===== config.mk =====
export PLATFORM = asap7
export DESIGN_NAME = rr_ring_arbiter
export DESIGN_NICKNAME = d
export VERILOG_FILES = /design/src/rtl/rr_ring_arbiter.sv
export SDC_FILE = /design/constraint.sdc
export NUM_CORES = 1
export LEC_CHECK = 0
export BUFFER_PORTS_ARGS = -buffer_cell BUFx2_ASAP7_75t_R
export CAP_MARGIN = 20
export CORE_MARGIN = 2
export CORE_UTILIZATION = 40
export CORNER = BC
export CTS_BUF_LIST = BUFx2_ASAP7_75t_R BUFx4_ASAP7_75t_R BUFx8_ASAP7_75t_R
export CTS_CLUSTER_SIZE = 12
export DETAILED_ROUTE_END_ITERATION = 8
export GPL_ROUTABILITY_DRIVEN = 0
export PLACE_DENSITY = 0.61
export SLEW_MARGIN = 15
export SYNTH_ARGS = -nofsm -noshare
export SYNTH_HDL_FRONTEND = slang
export SYNTH_SLANG_ARGS = --single-unit

===== constraint.sdc =====
# times in ps, capacitances in fF
create_clock -name clk -period 150 [get_ports clk]
set_input_delay 30 -clock clk [delete_from_list [all_inputs] [get_ports clk]]
set_output_delay 30 -clock clk [all_outputs]
set_load 1 [all_outputs]

===== src/rtl/rr_ring_arbiter.sv =====
// Round-robin arbiter with a one-hot rotating priority pointer, grant holding
// while the winner keeps requesting, and an optional hold-time limit.
module rr_ring_arbiter #(
    parameter int N        = 4,
    parameter int MAX_HOLD = 8
) (
    input  logic                 clk,
    input  logic                 rst,
    input  logic [N-1:0]         req,
    output logic [N-1:0]         grant,
    output logic                 grant_valid,
    output logic [$clog2(N)-1:0] grant_id,
    output logic                 preempt,
    output logic [N-1:0]         ptr
);

    localparam int IW = $clog2(N);
    localparam int HW = (MAX_HOLD < 1) ? 1 : $clog2(MAX_HOLD + 1);
    localparam logic [HW-1:0] HOLD_MAX = HW'(MAX_HOLD);

    typedef enum logic [0:0] {
        IDLE = 1'b0,
        BUSY = 1'b1
    } state_t;

    state_t          state_r;
    logic [N-1:0]    grant_r;
    logic            grant_valid_r;
    logic [IW-1:0]   grant_id_r;
    logic            preempt_r;
    logic [N-1:0]    ptr_r;
    logic [HW-1:0]   hold_cnt_r;

    logic [IW-1:0]   ptr_idx_s;
    logic            pick_found_s;
    logic [IW-1:0]   pick_id_s;
    logic [N-1:0]    pick_oh_s;
    logic            owner_req_s;
    logic            timeout_s;

    function automatic logic [IW-1:0] onehot_to_idx(input logic [N-1:0] oh);
        logic [IW-1:0] idx;
        idx = {IW{1'b0}};
        for (int i = 0; i < N; i++) begin
            if (oh[i]) begin
                idx = idx | IW'(i);
            end else begin
                idx = idx;
            end
        end
        return idx;
    endfunction

    // Circular search: first pass covers ptr..N-1, second pass wraps to 0..ptr-1.
    always_comb begin
        ptr_idx_s    = onehot_to_idx(ptr_r);
        pick_found_s = 1'b0;
        pick_id_s    = {IW{1'b0}};
        for (int i = 0; i < N; i++) begin
            if (!pick_found_s && req[i] && (i >= int'(ptr_idx_s))) begin
                pick_found_s = 1'b1;
                pick_id_s    = IW'(i);
            end else begin
                pick_found_s = pick_found_s;
            end
        end
        for (int i = 0; i < N; i++) begin
            if (!pick_found_s && req[i]) begin
                pick_found_s = 1'b1;
                pick_id_s    = IW'(i);
            end else begin
                pick_found_s = pick_found_s;
            end
        end
        pick_oh_s = {{(N-1){1'b0}}, 1'b1} << pick_id_s;
    end

    // Release and hold-limit conditions for the current owner.
    always_comb begin
        owner_req_s = req[grant_id_r];
        if ((MAX_HOLD != 0) && (hold_cnt_r == HOLD_MAX)) begin
            timeout_s = 1'b1;
        end else begin
            timeout_s = 1'b0;
        end
    end

    // Arbitration state machine with all outputs registered.
    always_ff @(posedge clk or posedge rst) begin
        if (rst) begin
            state_r       <= IDLE;
            grant_r       <= {N{1'b0}};
            grant_valid_r <= 1'b0;
            grant_id_r    <= {IW{1'b0}};
            preempt_r     <= 1'b0;
            ptr_r         <= {{(N-1){1'b0}}, 1'b1};
            hold_cnt_r    <= {HW{1'b0}};
        end else begin
            preempt_r <= 1'b0;
            case (state_r)
                IDLE: begin
                    if (pick_found_s) begin
                        grant_r       <= pick_oh_s;
                        grant_id_r    <= pick_id_s;
                        grant_valid_r <= 1'b1;
                        hold_cnt_r    <= HW'(1);
                        state_r       <= BUSY;
                    end else begin
                        state_r       <= IDLE;
                    end
                end
                BUSY: begin
                    if (!owner_req_s || timeout_s) begin
                        grant_r       <= {N{1'b0}};
                        grant_valid_r <= 1'b0;
                        ptr_r         <= {grant_r[N-2:0], grant_r[N-1]};
                        preempt_r     <= owner_req_s;
                        state_r       <= IDLE;
                    end else if (hold_cnt_r != HOLD_MAX) begin
                        hold_cnt_r    <= hold_cnt_r + HW'(1);
                    end else begin
                        hold_cnt_r    <= hold_cnt_r;
                    end
                end
                default: begin
                    state_r       <= IDLE;
                    grant_r       <= {N{1'b0}};
                    grant_valid_r <= 1'b0;
                end
            endcase
        end
    end

    assign grant       = grant_r;
    assign grant_valid = grant_valid_r;
    assign grant_id    = grant_id_r;
    assign preempt     = preempt_r;
    assign ptr         = ptr_r;

endmodule


==> results.txt, run 1 <==
Status: finished, violations left
Failing checks: setup timing
Synth warn: 1
Commonest cells post-synth: 20 x INVx1, 17 x DFFASRHQNx1, 11 x NAND2x1
Period minus WS final: 181.3 ps
Setup Skew: 2.562 ps
Worst-margin pin slew: 41.62 ps
DRT Wirelength: 282 um
Post-synth top area share: 46.67%
Final hold slack: 12.56 ps
Clk buf depth: 2
DP Worst Slack: -26.58 ps
Layout Nets: 175
CP arrival: 212 ps
DRT iter0 DRCs: 40
DRT M2 WL: 110 um
Sum of negative setup slack: -329.6 ps
Num rows: 21
Unrepaired setup endpoints after global routing: yes
GRT Overall Usage: 3.646%
Final setup vio count: 19
M4 wire len: 19 um
Synth cell types: 25
Maximum vdd drop: 0.03197 V
Cell taking the most area after synthesis: DFFASRHQNx1
Core Box Area: 32.76 um^2
Vias post-DR: 1103
Sinks on the clock net: 17
Post-Route Utilization: 62.08%
Final instance area: 20.34 um^2
Max FO, Critical Path: 6
IO Port Bufs: 17
Most common cell in the netlist: INVx1
I/O Pins: 18
Worst-skew pair later-pin latency: 33 ps
Clk pin slew, worst setup/hold paths: 23 ps
Sequential-to-total area share from yosys stat: 46.67%
Depth of the CTS H-tree: 1
M3 WL: 136 um
Endpoints failing hold: 0
Largest net degree at the start of global routing: 12
DRT Pass-1 Iters: 2
Initial Utilization: 42.14%
Total CTS buffers: 3
Routed len/inst: 1.343 um
R2R setup slack: -31 ps
Area grow syn2layout: 47.31%
Slew HR: 86.99%
Synth area leaders: DFFASRHQNx1 47%, NAND2x1 7.0%, INVx1 6.3%
Number of global-route vias before repair: 1049
DIE AREA: 97.52 um^2
HP Class: in -> async
Cells after synthesis: 103
GRT overflow: 0
Flops & latches, synth: 17
Final Non-Filler Cells: 210
FF-to-FF path depth: 5
Placed instance count: 198
Vias per inst: 5.252
Cell Area, Synth: 13.81 um^2
DRC Markers: 0
Max cap viols: 0
CP required: 180 ps
Total power: 1.263 mW
Leakage: 10.64 nW
Dpl cell area: 18.87 um^2
Pins over their slew limit: 0
CP Class: reg -> reg
Crit path capture type: flop
Detail Placement HPWL: 229.1 um
R2R Path End: hold_cnt_r[1]$_DFFE_PP0P_
Synth Flop Type: DFFASRHQNx1
Mean Syn Cell Area: 0.1340 um^2
Post-synth ARST share: 100.0%
Share of cells above drive strength 1: 48.81%
Period utilization: 120.9%
Fmax: 5515 MHz
FF-to-FF Start: grant_id[0]$_DFFE_PP0P_
Startpoint Class: flop
ANT nets after route: 0
CTS Root Cell: BUFx2
Die H: 9.875 um
Ant. Diodes: 0
TritonCTS clock tree: built
Final setup margin: -31.34 ps
Die Span X: 9.875 um
P per Cell Area: 62100 nW/um^2
First-pass GRT wire length: 471 um
## report_power, final
group          internal (mW)  switching, mW
clock                 0.0294         0.0566
sequential             0.280         0.0680
combinational          0.475          0.355
## worst max-delay path, cell delays in order (launching register included)
cell	delay, ps
DFFASRHQNx1	56
NAND2x1	9
OA211x2	30
OR4x2	40
OA211x2	25
AO21x2	18
## how the worst max path moves through the flow
stage,endpoint,slack [ps],start,cells after the start
4_1_cts,hold_cnt_r[1]$_DFFE_PP0P_,-31,grant_id[0]$_DFFE_PP0P_,5
6_report,hold_cnt_r[1]$_DFFE_PP0P_,-31,grant_id[0]$_DFFE_PP0P_,5
3_5_place_dp,hold_cnt_r[1]$_DFFE_PP0P_,-27,grant_id[0]$_DFFE_PP0P_,5
3_3_place_gp,hold_cnt_r[1]$_DFFE_PP0P_,-24,grant_id[0]$_DFFE_PP0P_,5
5_1_grt,hold_cnt_r[1]$_DFFE_PP0P_,-36,grant_id[0]$_DFFE_PP0P_,5
2_1_floorplan,hold_cnt_r[1]$_DFFE_PP0P_,-24,grant_id[0]$_DFFE_PP0P_,5
## metal layers
metal	part of all wire, %	up-vias	track usage [%]
M7	0	-	0
M3	48	42	6.864
M5	5.7	0	1.584
M1	-	451	-
M2	39	595	8.216
M6	0	0	0
M4	6.7	15	1.148
## flip-flops by register name (all words and copies together), names as in the netlist
signal / cells
grant: 4
grant_id: 2
grant_valid: 1
hold_cnt_r: 4
preempt: 1
ptr: 4
state_r: 1
## cells in the final DEF, fill, tap and decap left out, drive strengths merged, types with 3 or more instances in the layout
cell type and count:
OR3 3, BUF 49, DFFASRHQN 17, NOR2 6
OA21 7, AND4 3, NAND2 11, INV 23
AO21 8, OR4 3, TIEHI 17, AND2 5
OA211 5
## cells by family (layout without fill, tap and decap cells)
group / after synthesis / after routing / synth area share (%)
buf+inv: 23 / 72 / 7.920
compound gates: 27 / 27 / 21.65
simple gates: 35 / 35 / 23.44
other cells: 1 / 17 / 0.3168
flops: 17 / 17 / 46.67
## cell type report
type | count | area (um^2)
clock inverters | 1 | 0.05832
well taps | 42 | 1.225
fillers | 203 | 12.42
clock buffers | 3 | 0.2187
repair buffers | 46 | 4.053
flip-flops and latches | 17 | 6.444
tie cells | 17 | 0.7436
inverters | 22 | 1.079
multi-input cells | 62 | 6.517
## what timing repair did
action	CTS	global route
hold buffers	0	1
setup endpoints to repair	20	22
gates resized for setup	10	4
pin swaps	15	2
hold endpoints to repair	0	2
setup buffers	4	4
Power figures use the tool's default switching activity.
==> inputs of run 2 (changes only) <==
CAP_MARGIN = not set   (was 20)
PLACE_DENSITY = 0.59   (was 0.61)
clock period = 210 ps   (was 150 ps; I/O delays follow)
==> results.txt, run 2 (same netlist as run 1, synthesis figures left out) <==
Status: complete, no violations
Leakage: 7.779 nW
Max FO, Critical Path: 11
Sum of negative setup slack: 0 ps
Final setup margin: 28.07 ps
DIE AREA: 97.52 um^2
Clk pin slew, worst setup/hold paths: 22 ps
Number of global-route vias before repair: 967
I/O Pins: 18
Period utilization: 86.63%
Vias post-DR: 1004
First-pass GRT wire length: 425 um
DRT Wirelength: 258 um
Slew HR: 67.08%
CP cell instances: NAND2x1 > OA211x2 > OA31x2 > OR2x2 > OAI22x1
Setup Skew: 2.684 ps
M3 usage: 6.022%
M2 Resource Use GR: 6.946%
Postcts setup bufs: 0
Cts repair resizes: 0
Layout Nets: 147
Total CTS buffers: 3
GRT overflow: 0
Depth of the CTS H-tree: 1
Routed len/inst: 1.418 um
Max cap viols: 0
Ant. Diodes: 0
Area grow syn2layout: 25.13%
# fillers: 191
P per Cell Area: 41420 nW/um^2
Period minus WS final: 181.9 ps
Hold buffer count at CTS: 0
HP Class: in -> async
Sinks on the clock net: 17
CP arrival: 201 ps
DRC Markers: 0
Worst-skew pair later-pin latency: 33 ps
Die Span X: 9.875 um
Num rows: 21
Crit path capture type: flop
Final Non-Filler Cells: 182
GRT Overall Usage: 3.276%
Detail Placement HPWL: 207.4 um
Initial Utilization: 42.14%
Share of cells above drive strength 1: 32.86%
Post-Route Utilization: 52.74%
Maximum vdd drop: 0.01665 V
Largest net degree at the start of global routing: 18
Most frequent cells in the layout: 21 x BUFx2, 20 x INVx1, 17 x DFFASRHQNx1, 17 x TIEHIx1, 11 x NAND2x1
ANT nets after route: 0
Unrepaired setup endpoints after global routing: no
Die H: 9.875 um
FF-to-FF path depth: 5
Placed instance count: 178
Worst-margin pin slew: 105.4 ps
DP Worst Slack: 24.91 ps
CP Class: reg -> reg
Startpoint Class: flop
CP max-delay cell: DFFASRHQNx1
Vias per inst: 5.516
Fmax: 5497 MHz
Final setup vio count: 0
Clk buf depth: 2
GRT Max-Usage Layer: M2
IO Port Bufs: 17
CTS Root Cell: BUFx2
Commonest non-fill, non-tap cell in the layout: BUFx2
CP required: 229 ps
Endpoints failing hold: 0
CP max stage delay: 56 ps
DRT iter0 DRCs: 8
Core Box Area: 32.76 um^2
DRT Pass-1 Iters: 2
Pins over their slew limit: 0
TritonCTS clock tree: built
M4 Track Usage GR: 1.885%
## run 2: worst max-delay path: cells and delay by family, from the launching register on
kind            cells  cell delay (ps)
flops               1               56
simple gates        2               36
compound gates      3               73
## run 2: area by class of cell
cell class | instances | area, um^2 | share of cell area [%]
clock buffers | 4 | 0.2916 | 1.688
inverters | 22 | 1.021 | 5.907
multi-input cells | 62 | 6.226 | 36.03
flip-flops and latches | 17 | 6.444 | 37.30
well taps | 42 | 1.225 | 7.089
tie cells | 17 | 0.7436 | 4.304
repair buffers | 18 | 1.327 | 7.679
## run 2: final timing paths
check | startpoint | endpoint | slack, ps
worst min register to register | grant[3]$_DFFE_PP0P_ | grant[3]$_DFFE_PP0P_ | 43
worst min-delay path | rst | preempt$_DFF_PP0_ | 30
worst max register to register | grant_id[0]$_DFFE_PP0P_ | grant[1]$_DFFE_PP0P_ | 28
worst max-delay path | grant_id[0]$_DFFE_PP0P_ | grant[1]$_DFFE_PP0P_ | 28
min in group clk | req[3] | grant[3]$_DFFE_PP0P_ | 37
max in group asynchronous | rst | ptr[0]$_DFFE_PP1P_ | 137
## run 2: power breakdown
| group | internal [mW] | total [mW] | switching (mW) | leakage (nW) |
|---|---|---|---|---|
| logic | 0.198 | 0.398 | 0.199 | 5.66 |
| registers | 0.200 | 0.254 | 0.0545 | 1.95 |
| clock network | 0.0255 | 0.0636 | 0.0381 | 0.174 |
| total | 0.424 | 0.716 | 0.292 | 7.78 |
## run 2: per-layer routing
metal	vias up	routed length, um	part of all wire (%)
M1	395	-	-
M2	540	100	39
M5	0	12	4.7
M3	56	119	46
M7	-	0	0
M4	13	27	10
M6	0	0	0
## run 2: metrics by stage
stage / power, mW / cell area, um^2 / hold WS (ps)
after global placement: 0.6558 / 16.99 / 43.21
final: 0.7157 / 17.28 / 29.66
after floorplan: 0.5772 / 14.51 / 40.46
after CTS: 0.7226 / 17.28 / 31.37
after global routing: 0.7478 / 17.28 / 31.38
after detailed placement: 0.6594 / 16.99 / 42.93
==> inputs of run 3 (changes only) <==
CORE_UTILIZATION = 57   (was 40)
HOLD_SLACK_MARGIN = 2.0   (was not set)
PLACE_DENSITY = 0.79   (was 0.59)
clock period = 200 ps   (was 210 ps; I/O delays follow)
==> results.txt, run 3 (same netlist as run 1, synthesis figures left out) <==
DRT iter0 DRCs: 31
Final hold slack: 28.30 ps
Area of the multi-input gates: 6.226 um^2
DRC Markers: 0
First-pass GRT wire length: 418 um
CP cell instances: NAND2x1 > OA211x2 > OR4x2 > OA211x2 > AO21x2
Largest net degree at the start of global routing: 18
DIE AREA: 79.58 um^2
Endpoints failing hold: 0
CP required: 231 ps
IO Port Bufs: 17
Period utilization: 91.60%
CTS Root Cell: BUFx2
Slew HR: 67.77%
Buffers & Inverters on Critical Path: 0
Die H: 8.921 um
Top Family by Delay on Critical Path: compound AO/OA/AOI/OAI gates
Hold buffer count at CTS: 0
Placed instance count: 170
M2 Resource Use GR: 7.692%
# fillers: 123
Max cap viols: 0
CP max-delay cell: DFFASRHQNx1
Layout Nets: 147
Cts repair resizes: 0
Unrepaired setup endpoints after global routing: no
Period minus WS final: 183.2 ps
Num rows: 17
M3 usage: 8.177%
GRT Overall Usage: 4.085%
DRT Wirelength: 245 um
Crit path top cell by count: OA211x2
Worst-margin pin slew: 103.2 ps
Depth of the CTS H-tree: 1
Most frequent cells in the layout: 21 x BUFx2, 20 x INVx1, 17 x DFFASRHQNx1, 17 x TIEHIx1, 11 x NAND2x1
Startpoint Class: flop
Leakage: 7.779 nW
Detail Placement HPWL: 200.8 um
Setup Skew: 2.081 ps
Final setup vio count: 0
CP arrival: 214 ps
DRT Pass-1 Iters: 3
Status: complete, no violations
GRT Max-Usage Layer: M3
Vias post-DR: 973
Number of global-route vias before repair: 966
CP max stage delay: 56 ps
ANT nets after route: 0
P per Cell Area: 43990 nW/um^2
Vias per inst: 5.592
GRT overflow: 0
Ant. Diodes: 0
Crit path capture type: flop
Total CTS buffers: 3
Sinks on the clock net: 17
Clk pin slew, worst setup/hold paths: 20 ps
Max FO, Critical Path: 6
Worst-skew pair later-pin latency: 32 ps
Seq. cell area: 6.444 um^2
Clk buf depth: 2
Final Non-Filler Cells: 174
Die Span X: 8.921 um
Share of cells above drive strength 1: 32.86%
Sum of negative setup slack: 0 ps
Maximum vdd drop: 0.01336 V
Area grow syn2layout: 23.44%
Commonest non-fill, non-tap cell in the layout: BUFx2
CP Class: reg -> reg
I/O Pins: 18
Pins over their slew limit: 0
Core Box Area: 22.31 um^2
Fmax: 5459 MHz
Postcts setup bufs: 0
TritonCTS clock tree: built
Initial Utilization: 61.90%
M4 Track Usage GR: 1.964%
HP Class: in -> async
Routed len/inst: 1.408 um
## run 3: cell counts in the layout (fill, tap and decap cells not counted)
Identical to the previous run, type by type.
## run 3: metrics by stage
step | area [um^2] | worst slack [ps] | utilization [%] | total power, mW
finish | 17.04 | 16.80 | 76.41 | 0.7498
global route | 17.04 | 13.85 | 76.41 | 0.7827
CTS | 17.04 | 17.71 | 76.41 | 0.7553
detailed placement | 16.75 | 16.68 | 75.10 | 0.6909
global placement | 16.75 | 18.11 | 75.10 | 0.6841
floorplan | 14.51 | 25.95 | - | 0.6060
## run 3: metal layers
layer	up-vias	part of all wire, %	wire length, um
M7	-	0	0
M6	0	0	0
M5	0	5.3	13
M4	15	11	26
M3	49	48	117
M2	514	36	87
M1	395	-	-
## run 3: final timing paths
kind	start	slack, ps	end	depth (start not counted)
setup / recovery	grant_id[0]$_DFFE_PP0P_	17	hold_cnt_r[1]$_DFFE_PP0P_	5
hold / removal	rst	28	hold_cnt_r[3]$_DFFE_PP0P_	2
setup reg to reg	grant_id[0]$_DFFE_PP0P_	17	hold_cnt_r[1]$_DFFE_PP0P_	5
hold reg to reg	grant[3]$_DFFE_PP0P_	42	grant[3]$_DFFE_PP0P_	1
max in group asynchronous	rst	129	ptr[0]$_DFFE_PP1P_	2
min in group clk	req[3]	35	grant[3]$_DFFE_PP0P_	4
## run 3: area by class of cell
| type | count | share of cell area, % |
|---|---|---|
| tie | 17 | 4.363 |
| sequential | 17 | 37.81 |
| timing repair buffer | 18 | 7.784 |
| clock buffer | 4 | 1.711 |
| inverter | 22 | 5.988 |
| multi-input combinational | 62 | 36.53 |
| tap | 34 | 5.817 |
## run 3: where the power goes
| group | internal [mW] | switching [mW] |
|---|---|---|
| Combinational | 0.208 | 0.209 |
| Sequential | 0.210 | 0.0573 |
| Clock | 0.0267 | 0.0385 |
